$ cat config.mk
export PLATFORM = asap7
export DESIGN_NAME = uart_tx_arbiter
export DESIGN_NICKNAME = d
export VERILOG_FILES = /design/src/rtl/uart_tx_arbiter.sv
export SDC_FILE = /design/constraint.sdc
export NUM_CORES = 1
export LEC_CHECK = 0
export BUFFER_PORTS_ARGS = -buffer_cell BUFx2_ASAP7_75t_R
export CORE_ASPECT_RATIO = 1.25
export CORE_MARGIN = 0.75
export CORE_UTILIZATION = 31
export CORNER = TC
export CTS_CLUSTER_SIZE = 28
export DETAILED_ROUTE_END_ITERATION = 6
export PLACE_DENSITY = 0.58
export SETUP_SLACK_MARGIN = 20.0
export SLEW_MARGIN = 15
export SYNTH_ARGS = -nofsm -noshare
export SYNTH_HDL_FRONTEND = slang
export SYNTH_SLANG_ARGS = --single-unit
$ cat constraint.sdc
# times in ps, capacitances in fF
create_clock -name clk -period 360 [get_ports clk]
set_input_delay 36 -clock clk [delete_from_list [all_inputs] [get_ports clk]]
set_output_delay 36 -clock clk [all_outputs]
set_load 1 [all_outputs]
$ cat src/rtl/uart_tx_arbiter.sv
// uart_tx_arbiter: shares one UART transmitter between NUM_REQ byte requesters.
// Round-robin grant from a rotating pointer, latches the winner's byte, fires a
// one-cycle tx_start, waits for tx_done (or a watchdog timeout), then enforces an
// idle gap before the next grant. Every output comes straight from a register.
//
// Handshake: a requester raises req[i] with its byte on req_data[i*DATA_W +: DATA_W]
// and holds both until ack[i] pulses; ack[i] means the byte has been latched into
// tx_data. A req still high after ack is treated as a new request. done[i] or err[i]
// pulses once when that frame ends.
module uart_tx_arbiter #(
  parameter int NUM_REQ     = 4,
  parameter int DATA_W      = 8,
  parameter int GAP_CYC     = 16,
  parameter int TIMEOUT_CYC = 2000
) (
  input  logic                       clk,
  input  logic                       reset,
  input  logic [NUM_REQ-1:0]         req,
  input  logic [NUM_REQ*DATA_W-1:0]  req_data,
  output logic [NUM_REQ-1:0]         ack,
  output logic [NUM_REQ-1:0]         done,
  output logic [NUM_REQ-1:0]         err,
  output logic                       tx_start,
  output logic [DATA_W-1:0]          tx_data,
  input  logic                       tx_done,
  output logic                       busy,
  output logic [$clog2(NUM_REQ)-1:0] grant_id,
  output logic [1:0]                 dbg_state
);

  localparam int ID_W    = $clog2(NUM_REQ);
  localparam int CNT_MAX = (GAP_CYC > TIMEOUT_CYC) ? GAP_CYC : TIMEOUT_CYC;
  localparam int CNT_W   = $clog2(CNT_MAX + 1);

  typedef enum logic [1:0] {
    S_IDLE  = 2'd0,
    S_START = 2'd1,
    S_WAIT  = 2'd2,
    S_GAP   = 2'd3
  } state_t;

  state_t              state_q, state_d;
  logic [ID_W-1:0]     ptr_q, ptr_d;
  logic [ID_W-1:0]     grant_q, grant_d;
  logic [DATA_W-1:0]   data_q, data_d;
  logic [CNT_W-1:0]    cnt_q, cnt_d;
  logic [NUM_REQ-1:0]  ack_q, ack_d;
  logic [NUM_REQ-1:0]  done_q, done_d;
  logic [NUM_REQ-1:0]  err_q, err_d;
  logic                start_q, start_d;
  logic                busy_q, busy_d;

  logic                win_found;
  logic [ID_W-1:0]     win_idx;
  logic [ID_W-1:0]     cand;
  logic [ID_W-1:0]     ptr_next;

  // Round-robin search: first requester at or after the pointer, wrapping.
  always_comb begin
    win_found = 1'b0;
    win_idx   = '0;
    cand      = '0;
    for (int i = 0; i < NUM_REQ; i++) begin
      cand = ID_W'((int'(ptr_q) + i) % NUM_REQ);
      if (!win_found && req[cand]) begin
        win_found = 1'b1;
        win_idx   = cand;
      end
    end
  end

  // Pointer moves just past the requester whose frame has finished.
  assign ptr_next = (grant_q == ID_W'(NUM_REQ - 1)) ? '0 : grant_q + 1'b1;

  // Next-state and registered-output values; shared counter serves WAIT and GAP.
  always_comb begin
    state_d = state_q;
    ptr_d   = ptr_q;
    grant_d = grant_q;
    data_d  = data_q;
    cnt_d   = cnt_q;
    ack_d   = '0;
    done_d  = '0;
    err_d   = '0;
    start_d = 1'b0;
    case (state_q)
      S_IDLE: begin
        if (win_found) begin
          state_d = S_START;
          grant_d = win_idx;
          data_d  = req_data[win_idx*DATA_W +: DATA_W];
          start_d = 1'b1;
          ack_d   = NUM_REQ'(1) << win_idx;
        end
      end
      S_START: begin
        state_d = S_WAIT;
        cnt_d   = '0;
      end
      S_WAIT: begin
        if (tx_done || (cnt_q == CNT_W'(TIMEOUT_CYC - 1))) begin
          // tx_done takes priority over a coincident timeout.
          if (tx_done) done_d = NUM_REQ'(1) << grant_q;
          else         err_d  = NUM_REQ'(1) << grant_q;
          ptr_d   = ptr_next;
          cnt_d   = '0;
          state_d = (GAP_CYC == 0) ? S_IDLE : S_GAP;
        end else begin
          cnt_d = cnt_q + 1'b1;
        end
      end
      S_GAP: begin
        if (cnt_q == CNT_W'(GAP_CYC - 1)) begin
          state_d = S_IDLE;
          cnt_d   = '0;
        end else begin
          cnt_d = cnt_q + 1'b1;
        end
      end
      default: begin
        state_d = S_IDLE;
        cnt_d   = '0;
      end
    endcase
    busy_d = (state_d != S_IDLE);
  end

  // State and output registers; reset abandons any frame silently.
  always_ff @(posedge clk or posedge reset) begin
    if (reset) begin
      state_q <= S_IDLE;
      ptr_q   <= '0;
      grant_q <= '0;
      data_q  <= '0;
      cnt_q   <= '0;
      ack_q   <= '0;
      done_q  <= '0;
      err_q   <= '0;
      start_q <= 1'b0;
      busy_q  <= 1'b0;
    end else begin
      state_q <= state_d;
      ptr_q   <= ptr_d;
      grant_q <= grant_d;
      data_q  <= data_d;
      cnt_q   <= cnt_d;
      ack_q   <= ack_d;
      done_q  <= done_d;
      err_q   <= err_d;
      start_q <= start_d;
      busy_q  <= busy_d;
    end
  end

  assign ack       = ack_q;
  assign done      = done_q;
  assign err       = err_q;
  assign tx_start  = start_q;
  assign tx_data   = data_q;
  assign busy      = busy_q;
  assign grant_id  = grant_q;
  assign dbg_state = state_q;

endmodule

==> impl_metrics.ini, run 1 <==
[worst_setup_path]
worstSetupPathType = register to register
end_kind = register
cp_num_buf_inv = 0
cp.arrival_ps = 365
crit_fanout = 19
cp-start-kind = register
required_ps = 410
cpPeakStageDelay_ps = 82
cp_cell_sequence = OAI21x1 -> AO221x1 -> OAI21x1 -> AO21x1 -> AO221x1
cp_top_family = compound AO/OA/AOI/OAI gates
cp_slowest_cell = DFFASRHQNx1

[finish]
multi_input_area_um2 = 14.01
instances_no_fill = 404
nets = 360
ff_latch_area_um2 = 14.78
fillCellCount = 548
final_core_util_pct = 40.76
design_area_um2 = 40.44
diodes = 0
drive_above_1_share_pct = 38.82
areaGrowthSynthToFinish_pct = 29.14

[timing]
skew_ps = 3.168
final.setup.worst_slack_ps = 45.67
tns_ps = 0
post-route-period-util_pct = 87.31
worst_pin_slew_ps = 128.8
finalSetupViolCount = 0
rsz0062_at_grt = no
slew_headroom_pct = 59.77
fmax_ghz = 3.181
hold_viol = 0
holdWs_ps = 14.36
finalMaxSlewViolations = 0
post-route-min-period_ps = 314.3

[floorplan]
initial_utilization_pct = 31.56
floorplan.die_area_um2 = 133.6
rows = 41
core_um2 = 99.23
die_h_um = 12.74
top_level_ports = 65
die_w_um = 10.49

[place]
dp_slack_ps = 53.51
dp_hpwl_um = 458.7
portBuffers = 64
placed_cell_area_um2 = 39.48
dpl.cell_count = 396
gp_congestion = 0.5519

[cts]
clock-root-buffer = BUFx4
cts_hold_buf = 0
clkTransAtPathRegs_ps = 23
cts_made_buffers = 5
cts_max_level = 2
clkLatencyLatePin_ps = 56
cts_tree = built
postCtsSetupBuffers = 0
cts_sinks = 39
cts_resized = 0
clockBufferDepth = 2

[pwr]
p_sw_share_pct = 35.94
clockPowerShare_pct = 18.0
p_comb_share_pct = 45.6
p_int_mw = 0.3169
vdd.ir_drop.worst_uv = 2772
cellLeakagePower_nw = 28.25
p_sw_mw = 0.1778
power.density_mw_per_mm2 = 12230
p_total_mw = 0.4947
p_seq_share_pct = 36.4

[drt]
drt_iter0_drc = 82
ant_nets = 0
wirelength_um = 591
via_count = 2260
avgRoutedWirePerCell_um = 1.463
vias_per_cell = 5.594
drc = 0
firstDrtPassIters = 3

[yosys]
seq_area_frac_synth_pct = 47.21
synth-compound-area-share_pct = 22.16
synthesis.instances = 219
synth_top_area_share_pct = 47.21
yosys_register_bits = 39
syn_avg_cell_area_um2 = 0.1430
yosysWarnings = 1
synth_area_leaders = DFFASRHQNx1 (47%), OA211x2 (6.7%), AO21x1 (5.9%)
synth-simple-area-share_pct = 20.02
yosysUniqueCellTypes = 26
synth_top_cell_by_area = DFFASRHQNx1
syn_area_um2 = 31.32
synth_fa_ha_area_share_pct = 0
synth_xor_area_share_pct = 2.561
synth_comb_area_leader = compound AO/OA/AOI/OAI gates

[min_path]
hold_path_class = input pin to asynchronous set/reset pin

[global_route]
grt_max_degree = 40
grt_overflow = 0
grt_pass1_vias = 2246
grt_pass1_wl_um = 1003
grt_util_all_layers_pct = 5.675

[flow_run]
max-cap-violations = 0

[run_status]
status = completed
-- power by group through the flow --
stage / clock (mW) / sequential (mW) / combinational, mW
global route: 0.0950 / 0.183 / 0.238
finish: 0.0889 / 0.180 / 0.226
global placement: 0 / 0.182 / 0.226
floorplan: 0 / 0.173 / 0.199
detailed placement: 0 / 0.183 / 0.227
CTS: 0.0908 / 0.180 / 0.227
-- per-layer routing --
layer	GRT usage [%]	vias up	wire length, um
M1	-	911	-
M2	11.93	1223	232
M3	11.25	104	279
M4	3.089	22	59
M5	1.644	0	19
M6	0	0	0
M7	0	-	0
-- area by class of cell --
type                            instances  share of cell area [%]
Clock buffer                            7                   2.199
Clock inverter                          1                  0.1802
Inverter                               34                   3.677
Multi-Input combinational cell        133                   34.64
Sequential cell                        39                   36.55
Tap cell                               82                   5.912
Tie cell                               39                   4.218
Timing Repair Buffer                   69                   12.62
-- cells in the final DEF (no fill, tap or decap), types with 8 or more instances in the layout --
master	netlist	final
AO221x1	9	9
INVx1	34	34
AO21x1	21	21
OA211x2	18	18
DFFASRHQNx1	39	39
NOR2x1	14	14
AND3x1	10	10
TIEHIx1	1	39
NAND2x1	8	8
BUFx2	8	64
-- sequential cells by signal, indices dropped and copies added, names as in the netlist --
| register | flops |
|---|---|
| ack | 4 |
| grant_id | 2 |
| cnt_q | 11 |
| ptr_q | 2 |
| busy | 1 |
| dbg_state | 2 |
| err | 4 |
| tx_data | 8 |
| tx_start | 1 |
| done | 4 |
-- cells in the mapped netlist --
cell type    number
OR4x1             6
AND3x2            6
AO221x1           9
OA211x2          18
OR3x1             4
OR2x2             3
AND2x4            4
AOI21x1           2
INVx1            34
AND2x2            7
NOR2x1           14
XOR2x2            5
OA21x2            4
BUFx6f            1
OAI21x1           7
BUFx3             3
AND5x1            1
BUFx2             8
AO22x1            1
AO21x1           21
NOR3x1            2
AO21x2            1
DFFASRHQNx1      39
AND3x1           10
TIEHIx1           1
NAND2x1           8
-- cell families (layout without fill, tap and decap cells) --
kind of cell,count (synthesis),count (layout)
xor gates and xnor gates,5,5
buffers and inverters,46,111
AOI/OAI and AO/OA,63,63
DFF,39,39
and+or+nand+nor,65,65
other,1,39
-- final timing paths --
check,startpoint,to,slack [ps],cells after the start
min in group clk,tx_done,err[0],15,3
max in group asynchronous,reset,cnt_q[5],312,3
max,ptr_q[1],tx_data[7],46,5
max reg2reg,ptr_q[1],tx_data[7],46,5
min reg2reg,cnt_q[1],cnt_q[1],76,2
min,reset,ack[2],14,3
-- worst min-delay path, delay by kind of cell --
| kind | cells | cell delay, ps |
|---|---|---|
| buffers and inverters | 3 | 71 |
Power figures use the tool's default switching activity.
==> run 2: changes to the inputs <==
- PLACE_DENSITY: 0.58 -> default
- PLACE_DENSITY_LB_ADDON: default -> 0.05
==> run 2 against run 1 <==
Compared with the run above:
- non-clock buffer count unchanged
- register-to-register slack about the same
- critical endpoint is now cnt_q[9]
- highest routed layer unchanged
- via count increased by 0.80%
==> impl_metrics.ini, run 2 (synthesized netlist as in run 1, its figures left out) <==
[run_status]
status = completed

[drt]
drt_iter0_drc = 32
wirelength_um = 633
wl_m4_um = 50
vias_per_cell = 5.639
via_count = 2278
drc = 0
ant_nets = 0
wl_m2_um = 241
avgRoutedWirePerCell_um = 1.567
firstDrtPassIters = 2
wl_m3_um = 322
maxUsedRoutingLayer = M5

[timing]
finalSetupViolCount = 0
slew_headroom_pct = 59.43
post-route-period-util_pct = 86.99
tns_ps = 0
rsz0062_at_grt = no
hold_viol = 0
fmax_ghz = 3.193
post-route-min-period_ps = 313.2
finalMaxSlewViolations = 0
worst_pin_slew_ps = 129.8
skew_ps = 3.451

[worst_setup_path]
crit_fanout = 6
required_ps = 400
cp_top_family = simple AND/OR/NAND/NOR gates
cpPeakStageDelay_ps = 76
cp_num_buf_inv = 0
cp_cell_sequence = OR4x1 -> OR4x1 -> OR4x1 -> XOR2x2 -> AND2x4
end_kind = register
cp.arrival_ps = 353
cp_slowest_cell = DFFASRHQNx1
cp-start-kind = register
worstSetupPathType = register to register
crit_top_cell = OR4x1

[finish]
final_cell_mix = BUFx2 (64), DFFASRHQNx1 (39), TIEHIx1 (39)
largest_reg_flops = 11
diodes = 0
final_core_util_pct = 40.92
areaGrowthSynthToFinish_pct = 29.65
final_common_cell = BUFx2
fillCellCount = 568
drive_above_1_share_pct = 38.82
nets = 360
top_register = cnt_q

[floorplan]
floorplan.die_area_um2 = 133.6
rows = 41
die_h_um = 12.74
die_w_um = 10.49
core_um2 = 99.23
top_level_ports = 65
initial_utilization_pct = 31.56

[global_route]
grt_util_all_layers_pct = 6.041
grt_pass1_wl_um = 1037
grt_max_degree = 40
grt_overflow = 0
grt_pass1_vias = 2238

[pwr]
vdd.ir_drop.worst_uv = 3464
cellLeakagePower_nw = 28.55
power.density_mw_per_mm2 = 12530
p_total_mw = 0.5087

[cts]
clockBufferDepth = 2
cts_tree = built
cts_made_buffers = 5
postCtsSetupBuffers = 0
clkLatencyLatePin_ps = 56
cts_hold_buf = 0
cts_sinks = 39
cts_resized = 0
clkTransAtPathRegs_ps = 24
clock-root-buffer = BUFx4
cts_max_level = 2

[place]
gp_congestion = 0.5179
dp_hpwl_um = 484.2
portBuffers = 64

[flow_run]
max-cap-violations = 0

[min_path]
hold_path_class = input pin to register
## run 2: path summary, 6_finish.rpt
kind	slack, ps	from	depth (start not counted)	to
worst max-delay path	47	cnt_q[0]	5	cnt_q[9]
worst min-delay path	15	tx_done	3	err[0]
worst max register to register	47	cnt_q[0]	5	cnt_q[9]
worst min register to register	76	cnt_q[1]	2	cnt_q[1]
max in group asynchronous	312	reset	3	done[1]
min in group asynchronous	16	reset	3	tx_start
## run 2: tightest hold or removal path: stages
cell and delay [ps]:
BUFx2 17, NOR3x1 16, AND3x1 20
## run 2: where the power goes
part / leakage (nW) / switching [mW] / internal (mW) / total, mW
clock: 1.52 / 0.0433 / 0.0599 / 0.103
combinational: 20.6 / 0.103 / 0.123 / 0.226
sequential: 6.45 / 0.0332 / 0.146 / 0.180
total: 28.5 / 0.179 / 0.330 / 0.509
## run 2: metal layers
layer / vias to the layer above / GRT usage, %
M3: 99 / 12.76
M2: 1247 / 11.90
M1: 911 / -
M6: 0 / 0
M5: 0 / 2.265
M7: - / 0
M4: 21 / 2.604
## run 2: cell type report
type / count / area, um2 / area share (%)
flip-flops and latches: 39 / 14.78 / 36.41
tie cells: 39 / 1.706 / 4.201
repair buffers: 69 / 5.103 / 12.57
clock buffers: 8 / 1.123 / 2.765
inverters: 34 / 1.487 / 3.662
multi-input cells: 133 / 14.01 / 34.51
well taps: 82 / 2.391 / 5.889
## run 2: stage by stage
step | hold slack, ps | setup WS, ps | cell area, um2 | instances
5_1_grt | 15.51 | 37.03 | 40.61 | 404
2_1_floorplan | 54.23 | 61.80 | 32.98 | 257
3_3_place_gp | 76.54 | 54.93 | 39.48 | 396
4_1_cts | 15.27 | 48.19 | 40.61 | 404
3_5_place_dp | 76.35 | 52.32 | 39.48 | 396
6_report | 15.41 | 46.84 | 40.61 | 404
==> run 3: changes to the inputs <==
- RECOVER_POWER: default -> 25
- SLEW_MARGIN: 15 -> 20
==> run 3 against run 2 <==
Compared with the run above:
- total power barely moved
- flip-flop and latch count did not move
- sequential share of layout area about the same
- final area about the same
- fmax about the same
- die area is the same
- global-route usage is the same
- hold slack unchanged
- critical endpoint unchanged
- largest cell class unchanged
==> impl_metrics.ini, run 3 (synthesized netlist as in run 1, its figures left out) <==
[run_status]
status = completed

[place]
dp_hpwl_um = 484.2
portBuffers = 64
dp_slack_ps = 52.32
gp_congestion = 0.5179

[drt]
drc = 0
ant_nets = 0
drt_iter0_drc = 32
wl_m4_um = 50
wirelength_um = 633
wl_m3_um = 322
via_count = 2278
avgRoutedWirePerCell_um = 1.567
wl_m2_um = 241
vias_per_cell = 5.639
firstDrtPassIters = 2

[pwr]
p_comb_share_pct = 44.4
p_sw_share_pct = 35.20
power.density_mw_per_mm2 = 12530
p_sw_mw = 0.1790
p_seq_share_pct = 35.3
p_int_mw = 0.3296
vdd.ir_drop.worst_uv = 3463
cellLeakagePower_nw = 28.51
clockPowerShare_pct = 20.3

[timing]
post-route-period-util_pct = 86.99
worst_pin_slew_ps = 171.9
slew_headroom_pct = 46.29
post-route-min-period_ps = 313.2
rsz0062_at_grt = no
holdWs_ps = 15.41
skew_ps = 3.451
finalSetupViolCount = 0
fmax_ghz = 3.193
finalMaxSlewViolations = 0
hold_viol = 0
tns_ps = 0
final.setup.worst_slack_ps = 46.84

[worst_setup_path]
startpoint = cnt_q[0]
worstSetupPathType = register to register
required_ps = 400
cp.arrival_ps = 353
crit_fanout = 6
cp-start-kind = register
end_kind = register
rr_startpoint = cnt_q[0]

[cts]
cts_resized = 0
clkTransAtPathRegs_ps = 24
cts_sinks = 39
clockBufferDepth = 2
cts_made_buffers = 5
cts_max_level = 2
clock-root-buffer = BUFx4
clkLatencyLatePin_ps = 56
postCtsSetupBuffers = 0
cts_hold_buf = 0
cts_tree = built

[finish]
drive_above_1_share_pct = 38.82
nets = 360
largest_reg_flops = 11
final_common_cell = BUFx2
top_register = cnt_q
areaGrowthSynthToFinish_pct = 29.61
diodes = 0
final_cell_mix = BUFx2 (65), DFFASRHQNx1 (39), TIEHIx1 (39)

[global_route]
grt_max_degree = 40
grt_overflow = 0
grt_util_all_layers_pct = 6.041
grt_pass1_vias = 2238
grt_pass1_wl_um = 1037

[flow_run]
max-cap-violations = 0

[min_path]
hp-start = tx_done
hold_path_class = input pin to register

[floorplan]
rows = 41
initial_utilization_pct = 31.56
floorplan.die_area_um2 = 133.6
die_w_um = 10.49
die_h_um = 12.74
core_um2 = 99.23
top_level_ports = 65
[run 3: cell count changes in the layout (fill, tap and decap cells not counted)]
cell	previous run	this run
BUFx2	64	65
BUFx3	5	4
[run 3: final cells by class]
class	instances	area, um2
Clock buffer	8	1.123
Fill cell	569	58.64
Inverter	34	1.487
Multi-Input combinational cell	133	14.01
Sequential cell	39	14.78
Tap cell	82	2.391
Tie cell	39	1.706
Timing Repair Buffer	69	5.088
[run 3: stage by stage]
step	power, mW	area [um2]	std cells	utilization [%]
2_1_floorplan	0.3716	32.98	257	-
3_3_place_gp	0.4095	39.48	396	39.79
3_5_place_dp	0.4098	39.48	396	39.79
4_1_cts	0.5130	40.61	404	40.92
5_1_grt	0.5288	40.59	404	40.91
6_report	0.5086	40.59	404	40.91
[run 3: power groups by stage]
stage,Sequential [mW],Clock [mW],Combinational (mW)
floorplan,0.173,0,0.199
global placement,0.183,0,0.227
detailed placement,0.183,0,0.227
CTS,0.180,0.106,0.228
global route,0.182,0.109,0.238
finish,0.180,0.103,0.226
[run 3: critical path, cell delays in order (launching register included)]
cell	delay [ps]
DFFASRHQNx1	76
OR4x1	57
OR4x1	60
OR4x1	48
XOR2x2	37
AND2x4	18
[run 3: path summary, 6_finish.rpt]
| path | depth (start not counted) | endpoint | slack (ps) |
|---|---|---|---|
| max reg2reg | 5 | cnt_q[9] | 47 |
| max in group asynchronous | 3 | done[1] | 292 |
| min in group asynchronous | 3 | tx_start | 31 |
| max | 5 | cnt_q[9] | 47 |
| min reg2reg | 2 | cnt_q[1] | 76 |
| min | 3 | err[0] | 15 |
[run 3: per-layer routing]
| metal | track usage [%] | part of all wire (%) |
|---|---|---|
| M2 | 11.90 | 38 |
| M3 | 12.76 | 51 |
| M4 | 2.604 | 7.9 |
| M5 | 2.265 | 3.2 |
| M6 | 0 | 0 |
| M7 | 0 | 0 |
